**src/rtl/dmem_pkg.sv**
```systemverilog
// Shared types and widths for the data-memory initiator.
// Imported by the interface, the watchdog and the master FSM.
package dmem_pkg;

    localparam int DADDR_W = 15;
    localparam int DWORD_W = 48;
    localparam int WDOG_W  = 8;

    typedef logic [DADDR_W-1:0] daddr_t;
    typedef logic [DWORD_W-1:0] dword_t;

    typedef enum logic [1:0] {
        IDLE,
        ISSUE,
        WAIT,
        ZERO
    } state_t;

    // Effective address: base plus index, carry out of bit 14 dropped.
    function automatic daddr_t eff_addr(input daddr_t base, input daddr_t index);
        return base + index;
    endfunction

endpackage

```
**src/rtl/dmem_master_if.sv**
```systemverilog
// CPU request/response and memory strobe bundle of the data-memory port.
// master = the initiator block, slave = whoever sits on the other side.
interface dmem_master_if;
    import dmem_pkg::*;

    logic   i_req;
    logic   i_we;
    daddr_t i_base;
    daddr_t i_index;
    dword_t i_wdata;
    logic   o_ready;
    logic   o_valid;
    dword_t o_rdata;
    logic   o_error;

    daddr_t o_addr;
    logic   o_read;
    logic   o_write;
    dword_t o_data;
    dword_t i_data;
    logic   i_done;

    modport master (
        input  i_req, i_we, i_base, i_index, i_wdata,
        output o_ready, o_valid, o_rdata, o_error,
        output o_addr, o_read, o_write, o_data,
        input  i_data, i_done
    );

    modport slave (
        output i_req, i_we, i_base, i_index, i_wdata,
        input  o_ready, o_valid, o_rdata, o_error,
        input  o_addr, o_read, o_write, o_data,
        output i_data, i_done
    );

endinterface

```
**src/rtl/dmem_watchdog.sv**
```systemverilog
// Counts WAIT cycles without a memory completion.
// Expired flags the enabled cycle that brings the count to TIMEOUT.
module dmem_watchdog
    import dmem_pkg::*;
#(
    parameter int unsigned TIMEOUT = 15
) (
    input  logic clk,
    input  logic reset,
    input  logic i_clear,
    input  logic i_en,
    output logic o_expired
);

    logic [WDOG_W-1:0] r_count;
    logic [WDOG_W-1:0] w_next;
    logic [WDOG_W-1:0] w_limit;

    assign w_next    = r_count + 1'b1;
    assign w_limit   = WDOG_W'(TIMEOUT);
    assign o_expired = i_en && (w_next == w_limit);

    // Counter: cleared on a fresh strobe, advanced while still waiting.
    always_ff @(posedge clk or posedge reset) begin
        if (reset) begin
            r_count <= '0;
        end else if (i_clear) begin
            r_count <= '0;
        end else if (i_en) begin
            r_count <= w_next;
        end
    end

endmodule

```
**src/rtl/dmem_master.sv**
```systemverilog
// Initiator side of the data-memory port: one load/store at a time,
// one-cycle strobes, word-0 shortcut and a watchdog on lost completions.
module dmem_master
    import dmem_pkg::*;
#(
    parameter int unsigned TIMEOUT    = 15,
    parameter bit          ZERO_WORD0 = 1'b1
) (
    input  logic          clk,
    input  logic          reset,
    dmem_master_if.master bus
);

    state_t r_state;
    logic   r_ready;
    logic   r_valid;
    logic   r_error;
    logic   r_read;
    logic   r_write;
    logic   r_we;
    daddr_t r_addr;
    dword_t r_data;
    dword_t r_rdata;

    daddr_t w_ea;
    logic   w_ea_zero;
    logic   w_wd_clear;
    logic   w_wd_en;
    logic   w_expired;

    assign w_ea       = eff_addr(bus.i_base, bus.i_index);
    assign w_ea_zero  = ZERO_WORD0 && (w_ea == '0);
    assign w_wd_clear = (r_state == ISSUE);
    assign w_wd_en    = (r_state == WAIT) && !bus.i_done;

    dmem_watchdog #(
        .TIMEOUT   (TIMEOUT)
    ) u_wdog (
        .clk       (clk),
        .reset     (reset),
        .i_clear   (w_wd_clear),
        .i_en      (w_wd_en),
        .o_expired (w_expired)
    );

    // Access sequencer; every output is a register so strobes are glitch-free.
    always_ff @(posedge clk or posedge reset) begin
        if (reset) begin
            r_state <= IDLE;
            r_ready <= 1'b1;
            r_valid <= 1'b0;
            r_error <= 1'b0;
            r_read  <= 1'b0;
            r_write <= 1'b0;
            r_we    <= 1'b0;
            r_addr  <= '0;
            r_data  <= '0;
            r_rdata <= '0;
        end else begin
            r_valid <= 1'b0;
            r_error <= 1'b0;
            r_read  <= 1'b0;
            r_write <= 1'b0;
            unique case (r_state)
                IDLE: begin
                    if (bus.i_req) begin
                        r_addr  <= w_ea;
                        r_data  <= bus.i_wdata;
                        r_we    <= bus.i_we;
                        r_ready <= 1'b0;
                        if (w_ea_zero) begin
                            r_state <= ZERO;
                        end else begin
                            r_state <= ISSUE;
                            r_read  <= !bus.i_we;
                            r_write <= bus.i_we;
                        end
                    end
                end
                ISSUE: begin
                    r_state <= WAIT;
                end
                WAIT: begin
                    if (bus.i_done) begin
                        r_valid <= 1'b1;
                        r_ready <= 1'b1;
                        r_state <= IDLE;
                        if (!r_we) begin
                            r_rdata <= bus.i_data;
                        end
                    end else if (w_expired) begin
                        r_valid <= 1'b1;
                        r_error <= 1'b1;
                        r_ready <= 1'b1;
                        r_state <= IDLE;
                    end
                end
                ZERO: begin
                    r_valid <= 1'b1;
                    r_ready <= 1'b1;
                    r_state <= IDLE;
                    if (!r_we) begin
                        r_rdata <= '0;
                    end
                end
                default: begin
                    r_state <= IDLE;
                    r_ready <= 1'b1;
                end
            endcase
        end
    end

    assign bus.o_ready = r_ready;
    assign bus.o_valid = r_valid;
    assign bus.o_error = r_error;
    assign bus.o_rdata = r_rdata;
    assign bus.o_addr  = r_addr;
    assign bus.o_read  = r_read;
    assign bus.o_write = r_write;
    assign bus.o_data  = r_data;

endmodule

```
**src/flat_wrapper.sv**
```systemverilog
// flat-port wrapper written by rule: the top's interface ports become plain ports
module dmem_master_flat import dmem_pkg::*;
#(
    parameter int unsigned TIMEOUT    = 15,
    parameter bit          ZERO_WORD0 = 1'b1
)
  (clk, reset, bus_i_req, bus_i_we, bus_i_base, bus_i_index, bus_i_wdata, bus_o_ready, bus_o_valid, bus_o_rdata, bus_o_error, bus_o_addr, bus_o_read, bus_o_write, bus_o_data, bus_i_data, bus_i_done);
  dmem_master_if bus_i ();
  input  logic clk;
  input  logic reset;
  input wire logic [$bits(bus_i.i_req)-1:0] bus_i_req;
  input wire logic [$bits(bus_i.i_we)-1:0] bus_i_we;
  input wire logic [$bits(bus_i.i_base)-1:0] bus_i_base;
  input wire logic [$bits(bus_i.i_index)-1:0] bus_i_index;
  input wire logic [$bits(bus_i.i_wdata)-1:0] bus_i_wdata;
  output wire logic [$bits(bus_i.o_ready)-1:0] bus_o_ready;
  output wire logic [$bits(bus_i.o_valid)-1:0] bus_o_valid;
  output wire logic [$bits(bus_i.o_rdata)-1:0] bus_o_rdata;
  output wire logic [$bits(bus_i.o_error)-1:0] bus_o_error;
  output wire logic [$bits(bus_i.o_addr)-1:0] bus_o_addr;
  output wire logic [$bits(bus_i.o_read)-1:0] bus_o_read;
  output wire logic [$bits(bus_i.o_write)-1:0] bus_o_write;
  output wire logic [$bits(bus_i.o_data)-1:0] bus_o_data;
  input wire logic [$bits(bus_i.i_data)-1:0] bus_i_data;
  input wire logic [$bits(bus_i.i_done)-1:0] bus_i_done;
  assign bus_i.i_req = bus_i_req;
  assign bus_i.i_we = bus_i_we;
  assign bus_i.i_base = bus_i_base;
  assign bus_i.i_index = bus_i_index;
  assign bus_i.i_wdata = bus_i_wdata;
  assign bus_o_ready = bus_i.o_ready;
  assign bus_o_valid = bus_i.o_valid;
  assign bus_o_rdata = bus_i.o_rdata;
  assign bus_o_error = bus_i.o_error;
  assign bus_o_addr = bus_i.o_addr;
  assign bus_o_read = bus_i.o_read;
  assign bus_o_write = bus_i.o_write;
  assign bus_o_data = bus_i.o_data;
  assign bus_i.i_data = bus_i_data;
  assign bus_i.i_done = bus_i_done;
  dmem_master #(.TIMEOUT(TIMEOUT), .ZERO_WORD0(ZERO_WORD0)) u_core (.clk(clk), .reset(reset), .bus(bus_i));
endmodule
```
**config.mk**
```make
export PLATFORM = ihp-sg13g2
export DESIGN_NAME = dmem_master_flat
export DESIGN_NICKNAME = d
export VERILOG_FILES = /design/src/rtl/dmem_pkg.sv /design/src/rtl/dmem_master_if.sv /design/src/rtl/dmem_watchdog.sv /design/src/rtl/dmem_master.sv /design/src/flat_wrapper.sv
export SDC_FILE = /design/constraint.sdc
export NUM_CORES = 1
export LEC_CHECK = 0
export BUFFER_PORTS_ARGS = -buffer_cell sg13g2_buf_2
export CAP_MARGIN = 20
export CELL_PAD_IN_SITES_DETAIL_PLACEMENT = 0
export CELL_PAD_IN_SITES_GLOBAL_PLACEMENT = 1
export CORE_MARGIN = 20
export CORE_UTILIZATION = 40
export CTS_BUF_LIST = sg13g2_buf_8
export DETAILED_ROUTE_END_ITERATION = 10
export PLACE_DENSITY = 0.86
export SYNTH_ARGS = -nofsm -noshare
export SYNTH_HDL_FRONTEND = slang
export SYNTH_HIERARCHICAL = 1
export SYNTH_SLANG_ARGS = --single-unit
```
**constraint.sdc**
```tcl
create_clock -name clk -period 4.17 [get_ports clk]
set_input_delay 0.417 -clock clk [delete_from_list [all_inputs] [get_ports clk]]
set_output_delay 0.417 -clock clk [all_outputs]
set_load 0.005 [all_outputs]
```
==> impl_metrics.json, run 1 <==
{
  "clkPwrFrac_pct": 24.8,
  "switching_share_pct": 22.8,
  "finalWirelength_um": 26000,
  "synth_fp_nets": 736,
  "finalHoldViolCount": 0,
  "ys_seq_area_share_pct": 56.3,
  "p_sw_mw": 1.15,
  "power_density_mw_per_mm2": 348,
  "start_util_pct": 41.0,
  "via_per_inst": 5.65,
  "finalSetupViolCount": 0,
  "vias": 5181,
  "share_comb_of_total_power_pct": 23.7,
  "cts-root-buf": "buf_8",
  "drv_slew": 0,
  "min_delay_path_depth": 2,
  "grt_pass1_wl_um": 38500,
  "yosysMostFrequentCell": "dfrbpq_1",
  "failed_checks": "fanout limit",
  "criticalPathCategory": "in2reg",
  "dp_slack_ns": 2.05,
  "synthCells": 605,
  "dieArea_mm2": 0.0425,
  "internal-power_mw": 3.90,
  "yosysTopAreaCellShare_pct": 56.3,
  "drt-wirelength-per-cell_um": 28.4,
  "slew-limit-headroom_pct": 80.2,
  "tns_ns": 0,
  "ys_ff_latch": 127,
  "drcViolationCount": 0,
  "ys_types": 32,
  "clk_pin_slew_worst_paths_ns": 0.02,
  "syn_avg_cell_area_um2": 18.3,
  "status": "finished, violations left",
  "nWellTaps": 0,
  "portBuffers": 246,
  "layout-drive-gt1-share_pct": 32.8,
  "path_max_fanout": 8,
  "place_congestion": 0.556,
  "synth_common_cells": "dfrbpq_1 (127), o21ai_1 (77), inv_1 (66)",
  "dp_hpwl_um": 21200,
  "clk_latency_ns": 0.30,
  "antennaDiodeCount": 0,
  "min_path_type": "in2reg",
  "synth_top_area_cell": "dfrbpq_1",
  "grt_start_max_net_pins": 17,
  "cts-buffers-inserted": 49,
  "power.total_mw": 5.05,
  "ctsHoldBuffers": 0,
  "grt_usage_pct": 8.06,
  "io_pins": 247,
  "finalNonFillerCells": 917,
  "reg2reg_depth": 8,
  "postCtsSetupRepairBufs": 0,
  "drv_fanout": 1,
  "cts-htree-levels": 5,
  "cts_sinks": 127,
  "ys.flop_type": "dfrbpq_1",
  "clk_path_buf_depth": 3,
  "drtIter0Drc": 232,
  "grt_pass1_vias": 5398,
  "final_nets": 1049,
  "cp-start-kind": "input port",
  "finClkSkew_ns": 0.00970,
  "worstMarginPinSlew_ns": 0.496,
  "antenna_found_initial": 0,
  "rsz0062_at_grt": "false",
  "final_area_mm2": 0.0145,
  "first_pass_iters": 4,
  "critPathCaptureType": "flip-flop",
  "cts_tree": "done",
  "max_freq_mhz": 549,
  "grt_overflow_total": 0,
  "ys_top_cells_by_area": "dfrbpq_1 (56%), mux2_1 (9.4%), o21ai_1 (6.3%), nand3_1 (5.2%), inv_1 (3.2%)",
  "n_fill_cell": 1487,
  "pwr-share-seq_pct": 51.5,
  "required_ns": 4.35,
  "whs_ns": 0.252,
  "finalCritPeriodShare_pct": 43.7,
  "peakVddDrop_mv": 3.58,
  "utilization_pct": 53.8,
  "core_region_area_mm2": 0.0270,
  "ys_warn_count": 5,
  "rows": 43,
  "finalWorstSetupSlack_ns": 2.35,
  "period_minus_slack_ns": 1.82,
  "postPlaceCellArea_mm2": 0.0133,
  "cp.arrival_ns": 2.00,
  "die_y_um": 206,
  "cts_resized": 0,
  "placedCellCount": 867,
  "ant_nets": 0,
  "area_delta_synth_final_pct": 31.2,
  "p_leak_nw": 882,
  "syn_area_mm2": 0.0111,
  "maxCapViolations": 0,
  "fp.dieW_um": 206
}
## state kept, by name, indices dropped and copies added (netlist names), 2 cells and up
signal,cells
u_core/bus.o_data,48
u_core/bus.o_rdata,48
u_core/bus.o_addr,15
u_core/u_wdog/r_count,8
u_core/r_state,2
## layer usage
| layer | routed length (µm) | vias up | GRT usage (%) |
|---|---|---|---|
| Metal3 | 12500 | 35 | 13.9 |
| Metal1 | - | 2791 | - |
| Metal2 | 13400 | 2353 | 18.9 |
| Metal4 | 185 | 2 | 0 |
| Metal5 | 2 | - | 0 |
## placed cells by master, fill, tap and decap left out
cell and count:
a21o_1 5, a21oi_1 17, a21oi_2 3, a221oi_1 7, a22oi_1 2, and2_1 7, and3_1 1, and3_2 1
and4_1 1, buf_1 58, buf_2 246, buf_8 49, dfrbpq_1 127, inv_1 67, mux2_1 57, nand2_1 24
nand2b_1 2, nand3_1 63, nand3b_1 1, nand4_1 8, nor2_1 26, nor2_2 1, nor2b_1 3, nor3_1 14
nor3_2 1, nor4_1 4, o21ai_1 77, or2_1 4, or3_1 8, xnor2_1 18, xor2_1 15
## layout make-up
cell class              count  area [µm²]  area share [%]
clock buffers              49        1160            7.97
clock inverters             1        5.44          0.0375
inverters                  66         359            2.48
multi-input cells         370        4120            28.4
flip-flops and latches    127        6220            42.9
repair buffers            304        2650            18.3
## worst paths after layout
path	startpoint	end	slack, ns
worst max register to register	u_core/r_state[1]	u_core/bus.o_rdata[47]	2.43
max in group asynchronous	reset	u_core/bus.o_data[6]	2.82
worst min register to register	u_core/bus.o_addr[9]	u_core/bus.o_addr[9]	0.28
worst min-delay path	bus_i_we	u_core/bus.o_read	0.25
min in group asynchronous	reset	u_core/r_state[0]	0.45
worst max-delay path	bus_i_base[5]	u_core/r_state[1]	2.35
## critical path, stage by stage
cell and delay, ns:
buf_2 0.06, buf_1 0.16, nor2_1 0.09, or3_1 0.17, a221oi_1 0.19, a21oi_2 0.13, nand4_1 0.07, nand3_1 0.20
xnor2_1 0.15, nand4_1 0.14, nor2_2 0.11, a21o_1 0.12
## logic make-up (layout without fill, tap and decap cells)
family / count (synthesis) / in the layout / synth area share (%)
buffers and inverters: 108 / 420 / 6.50
and+or+nand+nor: 169 / 169 / 13.7
DFF: 127 / 127 / 56.3
xor gates and xnor gates: 33 / 33 / 4.33
AOI/OAI and AO/OA: 111 / 111 / 9.80
muxes: 57 / 57 / 9.36
## power by group through the flow
stage	logic, mW	clock network (mW)	registers (mW)
CTS	1.21	1.27	2.60
floorplan	0.570	0	2.60
detailed placement	1.20	0	2.61
global placement	1.20	0	2.59
global route	1.32	1.32	2.64
finish	1.19	1.25	2.60
Note: power is estimated with default switching activity, not from simulation.
==> inputs of run 2 (changes only) <==
clock period = 1.9 ns   (was 4.17 ns; I/O delays follow)
==> run 2 against run 1 <==
Against the previous run: the flow still finishes with violations (fanout limit); count of clock-buffer cells in the layout unchanged; setup slack worse by 1.9 ns; final cell count up 1.7%; clock power increased by 120%.
==> impl_metrics.json, run 2 (synthesized netlist as in run 1, its figures left out) <==
{
  "antennaDiodeCount": 0,
  "dieArea_mm2": 0.0425,
  "maxCapViolations": 0,
  "die_y_um": 206,
  "min_delay_path_depth": 2,
  "multiInputGateArea_mm2": 0.00412,
  "vias": 5229,
  "finalWorstSetupSlack_ns": 0.469,
  "grt_start_max_net_pins": 17,
  "p_sw_mw": 2.57,
  "finClkSkew_ns": 0.00555,
  "first_pass_iters": 4,
  "crit_slowest_cell": "nor4_1",
  "holdPathEnd": "u_core/bus.o_read",
  "r2r_start": "u_core/r_state[0]",
  "drt-wirelength-per-cell_um": 28.5,
  "finalCritPeriodShare_pct": 75.3,
  "clk_latency_ns": 0.29,
  "drcViolationCount": 0,
  "cts_resized": 0,
  "reg2reg_depth": 9,
  "cp-start-kind": "input port",
  "criticalPathCategory": "in2reg",
  "status": "finished, violations left",
  "min_path_type": "in2reg",
  "drv_fanout": 1,
  "slowest_delay_ns": 0.26,
  "slew-limit-headroom_pct": 86.2,
  "dp_hpwl_um": 21600,
  "peakVddDrop_mv": 7.25,
  "power.total_mw": 11.2,
  "pwr-share-seq_pct": 51.0,
  "drtIter0Drc": 195,
  "clk_path_buf_depth": 3,
  "cts-htree-levels": 5,
  "cp.arrival_ns": 1.61,
  "grt_usage_pct": 8.26,
  "grt_pass1_wl_um": 39500,
  "ctsHoldBuffers": 0,
  "min-delay-start": "bus_i_we",
  "finalHoldViolCount": 0,
  "finalSetupViolCount": 0,
  "layout-drive-gt1-share_pct": 33.0,
  "layout_common_cells": "buf_2 (249), dfrbpq_1 (127), o21ai_1 (77), buf_1 (68), inv_1 (66)",
  "layout_commonest_cell": "buf_2",
  "fp.dieW_um": 206,
  "cpLargestDelayFamily": "compound AO/OA/AOI/OAI gates",
  "cts_tree": "done",
  "n_fill_cell": 1468,
  "cts_sinks": 127,
  "path_max_fanout": 4,
  "rows": 43,
  "ant_nets": 0,
  "required_ns": 2.08,
  "place_congestion": 0.556,
  "clk_pin_slew_worst_paths_ns": 0.02,
  "antenna_found_initial": 0,
  "grt_pass1_vias": 5559,
  "worstPathCellList": "buf_2 > a22oi_1 > o21ai_1 > a221oi_1 > buf_1 > a221oi_1 > or2_1 > nor4_1 > nor2_1 > nand4_1 > nor2_2 > a21o_1",
  "finalNonFillerCells": 933,
  "rsz0062_at_grt": "false",
  "seq_area_mm2": 0.00622,
  "dp_slack_ns": 0.167,
  "io_pins": 247,
  "clkPwrFrac_pct": 24.7,
  "nWellTaps": 0,
  "core_region_area_mm2": 0.0270,
  "critPathBufInv": 2,
  "worstMarginPinSlew_ns": 0.346,
  "area_delta_synth_final_pct": 32.7,
  "grt_overflow_total": 0,
  "regToRegSetupSlack_ns": 0.48,
  "cts-root-buf": "buf_8",
  "final_nets": 1065,
  "postCtsSetupRepairBufs": 0,
  "power_density_mw_per_mm2": 762,
  "share_comb_of_total_power_pct": 24.3,
  "max_freq_mhz": 699,
  "crit_top_cell": "a221oi_1",
  "internal-power_mw": 8.61,
  "finalWirelength_um": 26600,
  "critPathCaptureType": "flip-flop",
  "critical_path.reg2reg.endpoint": "u_core/r_state[1]",
  "via_per_inst": 5.60,
  "drv_slew": 0,
  "p_leak_nw": 879,
  "start_util_pct": 41.0,
  "failed_checks": "fanout limit",
  "tns_ns": 0,
  "placedCellCount": 883,
  "portBuffers": 246,
  "period_minus_slack_ns": 1.43,
  "switching_share_pct": 23.0,
  "cts-buffers-inserted": 49
}
==> run 2: cell types whose count changed in the layout (fill, tap and decap cells not counted) <==
cell   before  now
inv_2       0    1
buf_8      49   51
buf_2     246  249
buf_4       0    1
inv_1      67   66
buf_1      58   68
==> run 2: area by class of cell <==
cell class	count	area share (%)
inverters	66	2.46
multi-input cells	370	28.0
flip-flops and latches	127	42.4
repair buffers	320	19.2
clock inverters	1	0.0371
clock buffers	49	7.88
==> run 2: worst max path at each step <==
stage                              from                 to  slack (ns)  cells after the start
after floorplan           bus_i_base[5]  u_core/r_state[1]        0.40                     11
after global placement    bus_i_base[1]  u_core/r_state[1]        0.21                     12
after detailed placement  bus_i_base[1]  u_core/r_state[1]        0.17                     12
after CTS                 bus_i_base[1]  u_core/r_state[1]        0.49                     12
after global routing      bus_i_base[9]  u_core/r_state[1]        0.34                     11
final                     bus_i_base[1]  u_core/r_state[1]        0.47                     12
==> run 2: through the flow <==
step                      utilization, %  cell area (µm²)  hold slack, ns
after floorplan                        -            11100           0.249
after global placement              50.1            13500           0.273
after detailed placement            50.1            13500           0.277
after CTS                           54.4            14700         0.00144
after global routing                54.4            14700        0.000938
final                               54.4            14700          0.0241
==> run 2: power by group through the flow <==
stage | Combinational [mW] | Sequential [mW] | Clock, mW
2_1_floorplan | 1.25 | 5.68 | 0
3_3_place_gp | 2.71 | 5.68 | 0
3_5_place_dp | 2.74 | 5.71 | 0
4_1_cts | 2.77 | 5.71 | 2.78
5_1_grt | 3.01 | 5.79 | 2.91
6_report | 2.72 | 5.70 | 2.76
==> run 2: metal layers <==
layer   global-route usage (%)  share of wire (%)  vias to the layer above  routed length, µm
Metal3                    14.5                 50                       36              13300
Metal2                    18.7                 49                     2376              13000
Metal4                   0.264                1.1                        0                299
Metal5                       0                  0                        -                  0
Metal1                       -                  -                     2817                  -
==> inputs of run 3 (changes only) <==
ABC_AREA = 1   (was default)
CORE_UTILIZATION = 36   (was 40)
PLACE_DENSITY = 0.83   (was 0.86)
clock period = 1.15 ns   (was 1.9 ns; I/O delays follow)
==> run 3 against run 2 <==
Against the previous run: the flow finishes with violations (fanout limit, setup timing); via count grew 7.6%; flip-flop and latch count is the same; wire length grew 9.0%; critical path depth grew 4; non-clock buffer count grew 173; synthesized cell count shrank 7.1%; area after synthesis shrank 6.1%; critical endpoint is now u_core/bus.o_data[25]; final cell count grew 16%; count of clock-buffer cells in the layout is the same; combinational power grew 120%; first-iteration DRC count grew 34%; sequential share of layout area shrank 5.3 points.
==> impl_metrics.json, run 3 <==
{
  "synth_fp_nets": 693,
  "metal4_length_um": 459,
  "syn_avg_cell_area_um2": 18.5,
  "power_density_mw_per_mm2": 1190,
  "cp-start-kind": "flip-flop",
  "drt-wirelength-per-cell_um": 26.8,
  "rsz0062_at_grt": "true",
  "area_delta_synth_final_pct": 61.6,
  "cp.arrival_ns": 1.74,
  "drcViolationCount": 0,
  "drtIter0Drc": 261,
  "slew-limit-headroom_pct": 90.2,
  "yosysTopAreaCellShare_pct": 59.9,
  "fp.dieW_um": 210,
  "clk_path_buf_depth": 3,
  "grt_overflow_total": 0,
  "p_leak_nw": 872,
  "drv_fanout": 1,
  "min-delay-start": "bus_i_data[33]",
  "ant_nets": 0,
  "antennaDiodeCount": 0,
  "status": "finished, violations left",
  "rows": 44,
  "peakVddDrop_mv": 26.9,
  "tns_ns": -25.08,
  "antenna_found_initial": 0,
  "multiInputGateArea_mm2": 0.00361,
  "ys_ff_latch": 127,
  "min_path_type": "in2reg",
  "syn_area_mm2": 0.0104,
  "finClkSkew_ns": 0.00405,
  "via_per_inst": 5.20,
  "critical_path.reg2reg.endpoint": "u_core/bus.o_data[25]",
  "finalCritPeriodShare_pct": 136,
  "metal3_length_um": 13100,
  "ys_warn_count": 5,
  "ys_types": 24,
  "synth_top_area_cell": "dfrbpq_1",
  "min_delay_path_depth": 3,
  "layout-drive-gt1-share_pct": 36.2,
  "cts-buffers-inserted": 49,
  "postPlaceCellArea_mm2": 0.0139,
  "clk_latency_ns": 0.30,
  "regToRegSetupSlack_ns": -0.41,
  "layout_common_cells": "buf_2 (259), dfrbpq_1 (127), buf_1 (123), dlygate4sd3_1 (85), inv_1 (72)",
  "ys.flop_type": "dfrbpq_1",
  "n_fill_cell": 1429,
  "power.total_mw": 20.0,
  "core_region_area_mm2": 0.0282,
  "wl_metal2_um": 15400,
  "cts-htree-levels": 5,
  "grt_start_max_net_pins": 17,
  "layout_commonest_cell": "buf_2",
  "cts_sinks": 127,
  "r2r_start": "u_core/r_state[0]",
  "finalSetupViolCount": 70,
  "finalWorstSetupSlack_ns": -0.413,
  "holdPathEnd": "u_core/bus.o_rdata[33]",
  "dp_slack_ns": -0.561,
  "dieArea_mm2": 0.0440,
  "start_util_pct": 36.8,
  "cts-root-buf": "buf_8",
  "synth_common_cells": "dfrbpq_1 (127), inv_1 (76), nand3_1 (60)",
  "grt_usage_pct": 8.67,
  "top_layer_used": "Metal4",
  "max_freq_mhz": 640,
  "vias": 5625,
  "die_y_um": 210,
  "whs_ns": 0.00786,
  "grt_pass1_wl_um": 43000,
  "path_max_fanout": 5,
  "required_ns": 1.32,
  "maxCapViolations": 0,
  "worstMarginPinSlew_ns": 0.246,
  "drv_slew": 0,
  "reg2reg_depth": 16,
  "nWellTaps": 0,
  "utilization_pct": 59.5,
  "criticalPathCategory": "reg2reg",
  "period_minus_slack_ns": 1.56,
  "finalHoldViolCount": 0,
  "first_pass_iters": 4,
  "finalWirelength_um": 29000,
  "grt_pass1_vias": 5968,
  "place_congestion": 0.634,
  "final_nets": 1213,
  "seq_area_mm2": 0.00622,
  "finalNonFillerCells": 1081,
  "yosysMostFrequentCell": "dfrbpq_1",
  "dp_hpwl_um": 21200,
  "ys_top_cells_by_area": "dfrbpq_1 (60%), mux2_1 (9.8%), nand3_1 (5.2%), o21ai_1 (4.7%), inv_1 (4.0%)",
  "ys_seq_area_share_pct": 59.9,
  "failed_checks": "fanout limit, setup timing",
  "critPathCaptureType": "flip-flop",
  "cts_tree": "done",
  "io_pins": 247,
  "clk_pin_slew_worst_paths_ns": 0.03,
  "placedCellCount": 929,
  "synthCells": 562,
  "final_area_mm2": 0.0168,
  "portBuffers": 246
}
run 3: changes by cell type after synthesis, moves of 6 or more:
cell	before	now
a221oi_1	7	0
and2_1	7	1
buf_1	32	23
inv_1	66	76
nand2_1	24	46
nand2_2	0	27
nand4_1	8	2
nor3_1	14	8
o21ai_1	77	54
or3_1	8	0
xnor2_1	18	2
run 3: layer usage:
layer   global-route usage [%]  up-vias
Metal5                       0        -
Metal4                   0.151        0
Metal3                    14.2       67
Metal2                    21.1     2578
Metal1                       -     2980
run 3: final cells by class:
| cell class | count | area share, % |
|---|---|---|
| repair buffers | 493 | 31.8 |
| clock buffers | 49 | 6.89 |
| multi-input cells | 333 | 21.5 |
| clock inverters | 1 | 0.0325 |
| inverters | 78 | 2.65 |
| flip-flops and latches | 127 | 37.1 |
run 3: logic make-up (layout without fill, tap and decap cells):
family,Yosys count,after routing,share of synthesized area (%)
XOR/XNOR,15,15,2.10
AO/OA/AOI/OAI,68,68,5.94
flip-flops,127,127,59.9
multiplexers,56,56,9.79
AND/OR/NAND/NOR,194,194,16.4
buffers and inverters,102,621,5.87
run 3: worst max-delay path by stage:
stage,start,endpoint,depth (start not counted)
after global routing,u_core/r_state[0],u_core/bus.o_data[11],16
final,u_core/r_state[0],u_core/bus.o_data[25],16
after CTS,u_core/r_state[0],u_core/bus.o_data[11],16
after global placement,bus_i_index[0],u_core/bus.o_read,21
after detailed placement,bus_i_index[0],u_core/bus.o_read,20
after floorplan,bus_i_index[0],u_core/bus.o_read,19
run 3: power breakdown:
part,switching (mW),total [mW],internal (mW)
clock network,1.42,4.53,3.11
logic,2.45,5.96,3.51
registers,0.697,9.52,8.82
total,4.57,20.0,15.4
run 3: repair_timing:
| item | in CTS | in global routing |
|---|---|---|
| hold buffers | 78 | 7 |
| setup buffers | 24 | 8 |
| pin swaps | 5 | 12 |
| gates resized for setup | 16 | 12 |
| endpoints found under the setup margin | 75 | 113 |
| hold endpoints to repair | 78 | 7 |
run 3: critical path, stage by stage (launching register included):
cell and delay [ns]:
dfrbpq_1 0.17, nor2_2 0.06, inv_2 0.04, nor2_2 0.07, inv_2 0.04, nor2_2 0.05
nand4_1 0.11, a21oi_1 0.11, inv_2 0.06, a21oi_2 0.09, nor2_2 0.05, nor2_2 0.08
nand2_2 0.08, buf_8 0.11, buf_1 0.08, buf_8 0.08, mux2_1 0.15
